File: src/rtl/fk_pkg.sv
// Shared definitions for the forward-kinematics sequencer.
// Holds the FSM state type, the result tags carried by the multiplier and
// adder tag pipes, the default operand width and two handy double constants.
package fk_pkg;

   localparam int unsigned FP_W_DEFAULT = 64;

   typedef enum logic [2:0] {
      S_IDLE,
      S_MUL,
      S_MWAIT,
      S_ADD,
      S_AWAIT,
      S_DONE
   } fk_state_e;

   // Multiplier tags: index into the product register file
   localparam logic [1:0] TAG_L1C1  = 2'd0;
   localparam logic [1:0] TAG_L2C12 = 2'd1;
   localparam logic [1:0] TAG_L1S1  = 2'd2;
   localparam logic [1:0] TAG_L2S12 = 2'd3;

   // Adder tags
   localparam logic TAG_X = 1'b0;
   localparam logic TAG_Y = 1'b1;

   localparam logic [63:0] D_ZERO = 64'h0000_0000_0000_0000;
   localparam logic [63:0] D_ONE  = 64'h3FF0_0000_0000_0000;

endpackage

File: src/rtl/fk_lat_tracker.sv
// Valid/tag shift pipe that follows an operation through a fixed-latency
// arithmetic unit. Whatever enters at an issue edge appears on out_valid /
// out_tag DEPTH edges later, aligned with the unit's result.
// Ports:
//   clk, reset   clock, asynchronous active-low reset
//   flush        synchronous clear of every stage (discards in-flight ops)
//   in_valid     issue strobe
//   in_tag       tag travelling with the issue
//   out_valid    tag pipe output valid
//   out_tag      tag at the pipe output
module fk_lat_tracker #(
   parameter int unsigned DEPTH = 1,
   parameter int unsigned TAG_W = 1
) (
   input  logic             clk,
   input  logic             reset,
   input  logic             flush,
   input  logic             in_valid,
   input  logic [TAG_W-1:0] in_tag,
   output logic             out_valid,
   output logic [TAG_W-1:0] out_tag
);

   logic             vld [DEPTH];
   logic [TAG_W-1:0] tag [DEPTH];

   always_ff @(posedge clk or negedge reset) begin
      if (!reset) begin
         for (int unsigned i = 0; i < DEPTH; i++) begin
            vld[i] <= 1'b0;
            tag[i] <= '0;
         end
      end else if (flush) begin
         for (int unsigned i = 0; i < DEPTH; i++) begin
            vld[i] <= 1'b0;
            tag[i] <= '0;
         end
      end else begin
         vld[0] <= in_valid;
         tag[0] <= in_tag;
         for (int unsigned i = 1; i < DEPTH; i++) begin
            vld[i] <= vld[i-1];
            tag[i] <= tag[i-1];
         end
      end
   end

   assign out_valid = vld[DEPTH-1];
   assign out_tag   = tag[DEPTH-1];

endmodule

File: src/rtl/fk_sequencer.sv
// Forward-kinematics sequencer: time-shares one pipelined multiplier and one
// pipelined adder to compute
//   x = l1*c1 + l2*c12,  y = l1*s1 + l2*s12
// No arithmetic happens here; operands and results pass through bit-exact.
// Ports:
//   clk, reset            clock, asynchronous active-low reset
//   start, abort          run request (IDLE only) / synchronous cancel
//   l1_d,l2_d,c1,s1,c12,s12  operands, latched when start is accepted
//   busy, done, x, y      status and results (x,y held until next done)
//   mul_a/b/en/aclr, mul_res  multiplier interface
//   add_a/b/en, add_res       adder interface
module fk_sequencer
   import fk_pkg::*;
#(
   parameter int unsigned FP_W    = FP_W_DEFAULT,
   parameter int unsigned MUL_LAT = 5,
   parameter int unsigned ADD_LAT = 7
) (
   input  logic            clk,
   input  logic            reset,
   input  logic            start,
   input  logic            abort,
   input  logic [FP_W-1:0] l1_d,
   input  logic [FP_W-1:0] l2_d,
   input  logic [FP_W-1:0] c1,
   input  logic [FP_W-1:0] s1,
   input  logic [FP_W-1:0] c12,
   input  logic [FP_W-1:0] s12,
   output logic            busy,
   output logic            done,
   output logic [FP_W-1:0] x,
   output logic [FP_W-1:0] y,
   output logic [FP_W-1:0] mul_a,
   output logic [FP_W-1:0] mul_b,
   output logic            mul_en,
   output logic            mul_aclr,
   input  logic [FP_W-1:0] mul_res,
   output logic [FP_W-1:0] add_a,
   output logic [FP_W-1:0] add_b,
   output logic            add_en,
   input  logic [FP_W-1:0] add_res
);

   fk_state_e       state;
   logic [FP_W-1:0] l1_q, l2_q, c1_q, s1_q, c12_q, s12_q;
   logic [FP_W-1:0] prod [4];
   logic [FP_W-1:0] x_pend;    // x-sum waits here so x/y publish together
   logic [1:0]      mul_tag;
   logic            add_tag;
   logic            mv, av, atag;
   logic [1:0]      mtag;
   logic            flush;
   logic [1:0]      nxt_tag;
   logic [FP_W-1:0] nxt_a, nxt_b;

   assign flush = abort && (state != S_IDLE);

   // Operands for the next product issued while in MUL
   always_comb begin
      nxt_tag = mul_tag + 2'd1;
      nxt_a   = '0;
      nxt_b   = '0;
      case (nxt_tag)
         TAG_L2C12: begin nxt_a = l2_q; nxt_b = c12_q; end
         TAG_L1S1:  begin nxt_a = l1_q; nxt_b = s1_q;  end
         TAG_L2S12: begin nxt_a = l2_q; nxt_b = s12_q; end
         default:   begin nxt_a = l1_q; nxt_b = c1_q;  end
      endcase
   end

   fk_lat_tracker #(.DEPTH(MUL_LAT), .TAG_W(2)) u_mul_trk (
      .clk       (clk),
      .reset     (reset),
      .flush     (flush),
      .in_valid  (mul_en),
      .in_tag    (mul_tag),
      .out_valid (mv),
      .out_tag   (mtag)
   );

   fk_lat_tracker #(.DEPTH(ADD_LAT), .TAG_W(1)) u_add_trk (
      .clk       (clk),
      .reset     (reset),
      .flush     (flush),
      .in_valid  (add_en),
      .in_tag    (add_tag),
      .out_valid (av),
      .out_tag   (atag)
   );

   always_ff @(posedge clk or negedge reset) begin
      if (!reset) begin
         state    <= S_IDLE;
         busy     <= 1'b0;
         done     <= 1'b0;
         x        <= '0;
         y        <= '0;
         mul_a    <= '0;
         mul_b    <= '0;
         mul_en   <= 1'b0;
         mul_aclr <= 1'b0;
         add_a    <= '0;
         add_b    <= '0;
         add_en   <= 1'b0;
         mul_tag  <= '0;
         add_tag  <= 1'b0;
         x_pend   <= '0;
         l1_q     <= '0;
         l2_q     <= '0;
         c1_q     <= '0;
         s1_q     <= '0;
         c12_q    <= '0;
         s12_q    <= '0;
         for (int unsigned i = 0; i < 4; i++) prod[i] <= '0;
      end else begin
         mul_aclr <= 1'b0;
         if (flush) begin
            state    <= S_IDLE;
            busy     <= 1'b0;
            done     <= 1'b0;
            mul_en   <= 1'b0;
            mul_a    <= '0;
            mul_b    <= '0;
            add_en   <= 1'b0;
            add_a    <= '0;
            add_b    <= '0;
            mul_aclr <= 1'b1;
         end else begin
            if (mv) prod[mtag] <= mul_res;
            case (state)
               S_IDLE: if (start) begin
                  l1_q    <= l1_d;
                  l2_q    <= l2_d;
                  c1_q    <= c1;
                  s1_q    <= s1;
                  c12_q   <= c12;
                  s12_q   <= s12;
                  busy    <= 1'b1;
                  mul_en  <= 1'b1;
                  mul_a   <= l1_d;
                  mul_b   <= c1;
                  mul_tag <= TAG_L1C1;
                  state   <= S_MUL;
               end
               S_MUL: begin
                  if (mul_tag == TAG_L2S12) begin
                     mul_en <= 1'b0;
                     mul_a  <= '0;
                     mul_b  <= '0;
                     state  <= S_MWAIT;
                  end else begin
                     mul_a   <= nxt_a;
                     mul_b   <= nxt_b;
                     mul_tag <= nxt_tag;
                  end
               end
               // Last product lands this edge; prod0/prod1 are long since stored
               S_MWAIT: if (mv && mtag == TAG_L2S12) begin
                  add_en  <= 1'b1;
                  add_a   <= prod[TAG_L1C1];
                  add_b   <= prod[TAG_L2C12];
                  add_tag <= TAG_X;
                  state   <= S_ADD;
               end
               S_ADD: begin
                  add_a   <= prod[TAG_L1S1];
                  add_b   <= prod[TAG_L2S12];
                  add_tag <= TAG_Y;
                  state   <= S_AWAIT;
               end
               S_AWAIT: begin
                  add_en <= 1'b0;
                  add_a  <= '0;
                  add_b  <= '0;
                  if (av && atag == TAG_X) x_pend <= add_res;
                  if (av && atag == TAG_Y) begin
                     x     <= x_pend;
                     y     <= add_res;
                     done  <= 1'b1;
                     state <= S_DONE;
                  end
               end
               S_DONE: begin
                  done  <= 1'b0;
                  busy  <= 1'b0;
                  state <= S_IDLE;
               end
               default: state <= S_IDLE;
            endcase
         end
      end
   end

endmodule
File: config.mk
export PLATFORM = asap7
export DESIGN_NAME = fk_sequencer
export DESIGN_NICKNAME = d
export VERILOG_FILES = /design/src/rtl/fk_pkg.sv /design/src/rtl/fk_lat_tracker.sv /design/src/rtl/fk_sequencer.sv
export SDC_FILE = /design/constraint.sdc
export NUM_CORES = 2
export LEC_CHECK = 0
export ABC_AREA = 1
export BUFFER_PORTS_ARGS = -buffer_cell BUFx2_ASAP7_75t_R
export CORE_UTILIZATION = 63
export CORNER = BC
export CTS_CLUSTER_SIZE = 8
export DETAILED_ROUTE_END_ITERATION = 7
export PLACE_DENSITY = 0.89
export SYNTH_ARGS = -nofsm -noshare
export SYNTH_HDL_FRONTEND = slang
export SYNTH_SLANG_ARGS = --single-unit
File: constraint.sdc
# times in ps, capacitances in fF
create_clock -name clk -period 340 [get_ports clk]
set_input_delay 68 -clock clk [delete_from_list [all_inputs] [get_ports clk]]
set_output_delay 68 -clock clk [all_outputs]
set_load 1 [all_outputs]
# ---- Word-level counts from Yosys, hierarchy flattened
# Index checks and enable logic that the tools add are counted.
dict set report word_totals {
  reg_bits 1128
  inputBits 516
  out_inout_bits 389
}
dict set report op_classes {
  n_addsub 1
  magnitude_cmp 2
  n_eq_ne 17
  reduce_logical 28
  muxes 47
  n_bitwise 3
}
# cell count
set op_table {}
lappend op_table {{$mux W64} 12}
lappend op_table {{$pmux W64 S3} 3}
lappend op_table {{$bwmux W256} 1}
lappend op_table {{$pmux W64 S2} 2}
lappend op_table {{$demux W64 S2} 1}
lappend op_table {{$mux W3} 5}
lappend op_table {{$pmux W3 S5} 1}
lappend op_table {{$reduce_and A3 Y1} 5}
lappend op_table {{$reduce_bool A3 Y1} 5}
lappend op_table {{$mux W7} 2}
lappend op_table {{$ne A3 B3 Y1 const B} 4}
lappend op_table {{$reduce_and A2 Y1} 6}
lappend op_table {{$mux W1} 10}
lappend op_table {{$mux W10} 1}
lappend op_table {{$pmux W1 S2} 5}
lappend op_table {{$eq A2 B2 Y1 const B} 4}
lappend op_table {{$reduce_and A4 Y1} 2}
lappend op_table {{$eq A3 B2 Y1 const B} 2}
lappend op_table {{$eq A3 B3 Y1 const B} 2}
lappend op_table {{$ne A2 B2 Y1 const B} 3}
lappend op_table {{$logic_and A1 B1 Y1} 5}
lappend op_table {{$mux W5} 1}
lappend op_table {{$mux W2} 2}
lappend op_table {{$pmux W2 S2} 1}
lappend op_table {{11 further kinds} 13}

# ---- Logic depth before layout (Yosys ltp)
dict set report depth {
  ltp_word 7
  ltp_mapped 11
  ltp_nobuf 8
}

# ---- Modules after synthesis
# Synthesis repeated with hierarchy kept, for this count alone.
dict set report unflattened {
  cells_unflattened 5844
  area_unflattened_um2 808.038
}
# mod n_inst area_each_um2 seq_area_each_um2 cells_per_inst
set by_module_without_submodules {}
lappend by_module_without_submodules {fk_sequencer 1 791.854 392.348 5768}
lappend by_module_without_submodules {{fk_lat_tracker (u_mul_trk)} 1 8.442 5.686 41}
lappend by_module_without_submodules {{fk_lat_tracker (u_add_trk)} 1 7.742 5.307 35}

# ---- Least setup slack after synthesis
# OpenSTA, ideal clock, no wires.
dict set report synth_timing {
  path_kind {input to register}
  startpoint {input port abort}
  endpoint {register add_a[19]}
  slack_ps 120.8
  n_path_buf 4
  t_required_ps 325.0
  arrival_time_ps 204.2
  setup_ps 15.0
  cell_stages 9
  cell_sequence {BUFx2 > INVx1 > NOR2x1 > BUFx3 > BUFx6f > BUFx4f > AOI21x1 > NAND2x1 > NAND2x1}
}
dict set report synth_via {
  elab_chain_cells 3
  word_cells_on_any_way 5
}
# element line_no
set synth_lines {}
lappend synth_lines {{start, declared} fk_sequencer.sv:22} ;# input logic abort,
lappend synth_lines {{$logic_and A1 B1 Y1 *} fk_sequencer.sv:56} ;# assign flush = abort && (state != S_IDLE);
lappend synth_lines {{$ne A3 B3 Y1 (no line) or $reduce_bool A4 Y1 (tied branches)} -}
lappend synth_lines {{$reduce_and A2 Y1 (no line)} -}
lappend synth_lines {{end signal, assigned} fk_sequencer.sv:160} ;# add_a <= prod[TAG_L1C1];
lappend synth_lines {{end signal, assigned} fk_sequencer.sv:166} ;# add_a <= prod[TAG_L1S1];
lappend synth_lines {{end, declared} fk_sequencer.sv:38} ;# output logic [FP_W-1:0] add_a,
# Every way passes the cells marked *; elsewhere a longest branch is shown, timed or not.
# A chain may end at the register's enable or synchronous reset.

# ---- Worst setup path in the final report
dict set report layout_timing {
  startpoint {register state[0]}
  endpoint {register l2_q[25]}
}
dict set report layout_via {
  elab_chain_cells 4
  word_cells_on_any_way 5
}
# element line_no
set layout_lines {}
lappend layout_lines {{start, declared} fk_sequencer.sv:44} ;# fk_state_e state;
lappend layout_lines {{start signal, assigned} fk_sequencer.sv:93} ;# state <= S_IDLE;
lappend layout_lines {{start signal, assigned} fk_sequencer.sv:118} ;# state <= S_IDLE;
lappend layout_lines {{start signal, assigned} fk_sequencer.sv:143} ;# state <= S_MUL;
lappend layout_lines {{$reduce_bool A3 Y1} fk_sequencer.sv:56}
lappend layout_lines {{$logic_and A1 B1 Y1} fk_sequencer.sv:56}
lappend layout_lines {{$not A1 Y1 (no line)} -}
lappend layout_lines {{$reduce_and A3 Y1 (no line) *} -}
lappend layout_lines {{end signal, assigned} fk_sequencer.sv:133} ;# l2_q <= l2_d;
lappend layout_lines {{end, declared} fk_sequencer.sv:45} ;# logic [FP_W-1:0] l1_q, l2_q, c1_q, s1_q, c12_q, s12_q;
# Marks and branches as above.

==> run_results.csv <==
group,metric,value,unit
route,m2Wirelength,5890,microns
route,dr.pass1.iters,7,
synth,synthTopCellsByArea,"DFFASRHQNx1 (49%), NAND2x1 (12%), NOR2x1 (8.0%)",
clock_network,postCtsSetupBuffers,0,
job,drv_cap,0,
outcome,run_status,"finished with violations",
power,p_per_area,24450,nW/um^2
timing,setup_viol,54,
critical_path,setup.worst_path.class,"register to register",
worst_hold_path,hold_path_depth,5,
critical_path,setup.worst_path.start,"state[0]",
critical_path,crit_family,"simple AND/OR/NAND/NOR gates",
critical_path,cp-endpoint,"l2_q[25]",
clock_network,clk-insertion-delay-late,96,ps
finish,stdcell_area,1051,sq um
synth,avgSynthCellArea,0.1399,sq um
finish,nets,9227,
route,vias,68670,
route,drtAntennaViolNets,0,
clock_network,hold_buffers,963,
timing,rsz0062_at_grt,"false",
worst_hold_path,hold_class,"primary input to register",
finish,fillCellCount,4023,
clock_network,cts_root_buffer,"BUFx8",
critical_path,crit_path_start_kind,"register",
placement,dpl.hpwl,14420,microns
route,wl_per_cell,2.833,microns
synth,synth.largest_area_cell,"DFFASRHQNx1",
finish,final_cell_mix,"BUFx2 (1866), NAND2x1 (1094), DFFASRHQNx1 (1064), TIEHIx1 (1064), INVx1 (912)",
route,wirelength,25660,microns
timing,report.final.slew_viol_count,82,
global_route,grt_max_degree,163,
finish,drive_gt1_share,26.20,%
synth,ys_ff_latch,1064,
power,peakVddDrop,11.58,mV
clock_network,cts_tree,"done",
timing,max_slew_margin,-38.28,%
critical_path,cp.arrival,480,ps
floorplanning,die_area,1452,sq um
synth,synth.distinct_cells,29,
critical_path,crit_fanout,162,
critical_path,max_stage_delay,77,ps
floorplanning,ioPinCount,905,
synth,synth_area,821.2,sq um
route,m3_length,12780,microns
finish,syn2layout_area_growth,28.00,%
critical_path,rrSetupSlack,-68,ps
route,route.m4.wl,4810,microns
synth,syn-instance-count,5870,
timing,max_freq,2.449,GHz
placement,gp_congestion,0.6097,
timing,hold_violations,0,
floorplanning,coreArea,1295,sq um
route,drc,0,
clock_network,clockBufferDepth,3,
critical_path,path_cells,"NAND3x2, NOR2x2, BUFx24, NOR2x1, AO21x1",
critical_path,crit_path_top_delay_cell,"DFFASRHQNx1",
timing,finClkSkew,10.89,ps
timing,worst_pin_slew,442.5,ps
critical_path,cp_num_buf_inv,1,
placement,port_buffers,904,
floorplanning,die_y,38.10,microns
global_route,overflow,0,
outcome,violations,"slew limit, setup timing",
timing,tns,-2265,ps
floorplanning,die_w,38.10,microns
power,leakage,0.5302,uW
critical_path,crit_path_end_kind,"register",
clock_network,cts_max_level,4,
floorplanning,start_util,63.40,%
global_route,grt_pass1_vias,64200,
critical_path,r2r_start,"state[0]",
synth,ys_seq_area_share,49.11,%
synth,ys_warn_count,1,
finish,final_common_cell,"BUFx2",
critical_path,required,412,ps
critical_path,ff2ff_path_depth,5,
timing,min_period,408.3,ps
critical_path,crit_cells,5,
clock_network,cts_resized,0,
critical_path,r2r_end,"l2_q[25]",
clock_network,cts.sinks,1064,
global_route,grt_pass1_wl,37810,microns
placement,place_area,928.7,sq um
floorplanning,num_rows,133,
global_route,grt_usage,20.99,%
timing,fin_crit_sh,120.1,%
finish,n_antenna_cell,0,
timing,fin_ws,-68.26,ps
route,drtIter0Drc,2094,
clock_network,cts_buffers,150,
route,via_per_inst,7.582,
synth,synth_top_area_share,49.11,%
clock_network,clkTransAtPathRegs,8,ps
[power breakdown]
part,internal [uW],switching [uW]
Combinational,4420,7210
Sequential,6520,1150
Clock,4060,2340
[layout make-up]
cell class | count | area, sq um | share of cell area (%)
clock buffers | 150 | 47.97 | 4.563
multi-input cells | 3487 | 344.4 | 32.76
tie cells | 1064 | 46.54 | 4.427
clock inverters | 15 | 4.228 | 0.4022
repair buffers | 2025 | 154.6 | 14.71
inverters | 919 | 40.36 | 3.839
flip-flops and latches | 1064 | 403.3 | 38.37
well taps | 333 | 9.710 | 0.9238
[worst min-delay path by stage]
stage,slack (ps),start,end
finish,8,c1[14],mul_b[14]
CTS,0.002,s1[47],s1_q[47]
detailed placement,36,u_mul_trk.tag[4],u_mul_trk.tag[2]
global route,1,l2_d[62],l2_q[62]
global placement,36,u_mul_trk.tag[8],u_mul_trk.tag[6]
floorplan,36,u_add_trk.tag[1],u_add_trk.out_tag
[through the flow]
stage	total power (uW)	utilization (%)	cells	setup WS, ps	hold slack [ps]
after floorplan	16480	-	6933	120.8	35.55
after global placement	18050	71.70	7929	52.49	35.81
after detailed placement	18240	71.70	7929	46.09	36.15
after CTS	24880	81.15	9057	37.36	0.002442
after global routing	26150	81.15	9057	0.9124	1.127
final	25700	81.15	9057	-68.26	8.417
[Yosys cell counts, drive strengths merged]
| cell | instances |
|---|---|
| DFFASRHQN | 1064 |
| AND2 | 3 |
| OAI22 | 1 |
| AOI22 | 64 |
| NOR2 | 750 |
| NAND2 | 1102 |
| TIEHI | 1 |
| OA21 | 66 |
| BUF | 399 |
| NAND3 | 262 |
| NOR3 | 2 |
| INV | 919 |
| AOI21 | 209 |
| OAI21 | 260 |
| AO31 | 2 |
| AO21 | 643 |
| AND3 | 123 |
[logic make-up (layout without fill, tap and decap cells)]
| family | count (synthesis) | in the layout | synth area share [%] |
|---|---|---|---|
| compound gates | 1245 | 1245 | 15.54 |
| buf+inv | 1318 | 3109 | 9.017 |
| flops | 1064 | 1064 | 49.11 |
| other cells | 1 | 1064 | 0.005326 |
| simple gates | 2242 | 2242 | 26.32 |
[layer usage]
layer,GRT usage [%],share of wire (%),vias to the layer above
M3,43.98,50,9071
M2,40.86,23,35350
M7,0.2449,0.14,-
M6,0.4522,0.32,19
M5,10.09,8.0,59
M1,-,-,22620
M4,8.480,19,1554
[flip-flops by register name (all words and copies together) (netlist names), 2 cells and up]
register,count
prod,256
add_a,64
add_b,64
c12_q,64
l1_q,64
l2_q,64
mul_a,64
mul_b,64
s12_q,64
s1_q,64
x,64
x_pend,64
y,64
u_mul_trk.tag,8
u_add_trk.tag,6
u_add_trk.vld,6
u_mul_trk.vld,4
state,3
mul_tag,2
u_mul_trk.out_tag,2
[tightest hold or removal path, cell delays in order]
cell and delay [ps]:
BUFx2 13, NOR2x1 9, AOI21x1 6, NAND2x1 7
NAND2x1 6
No activity file was read; power rests on OpenSTA's default activity.
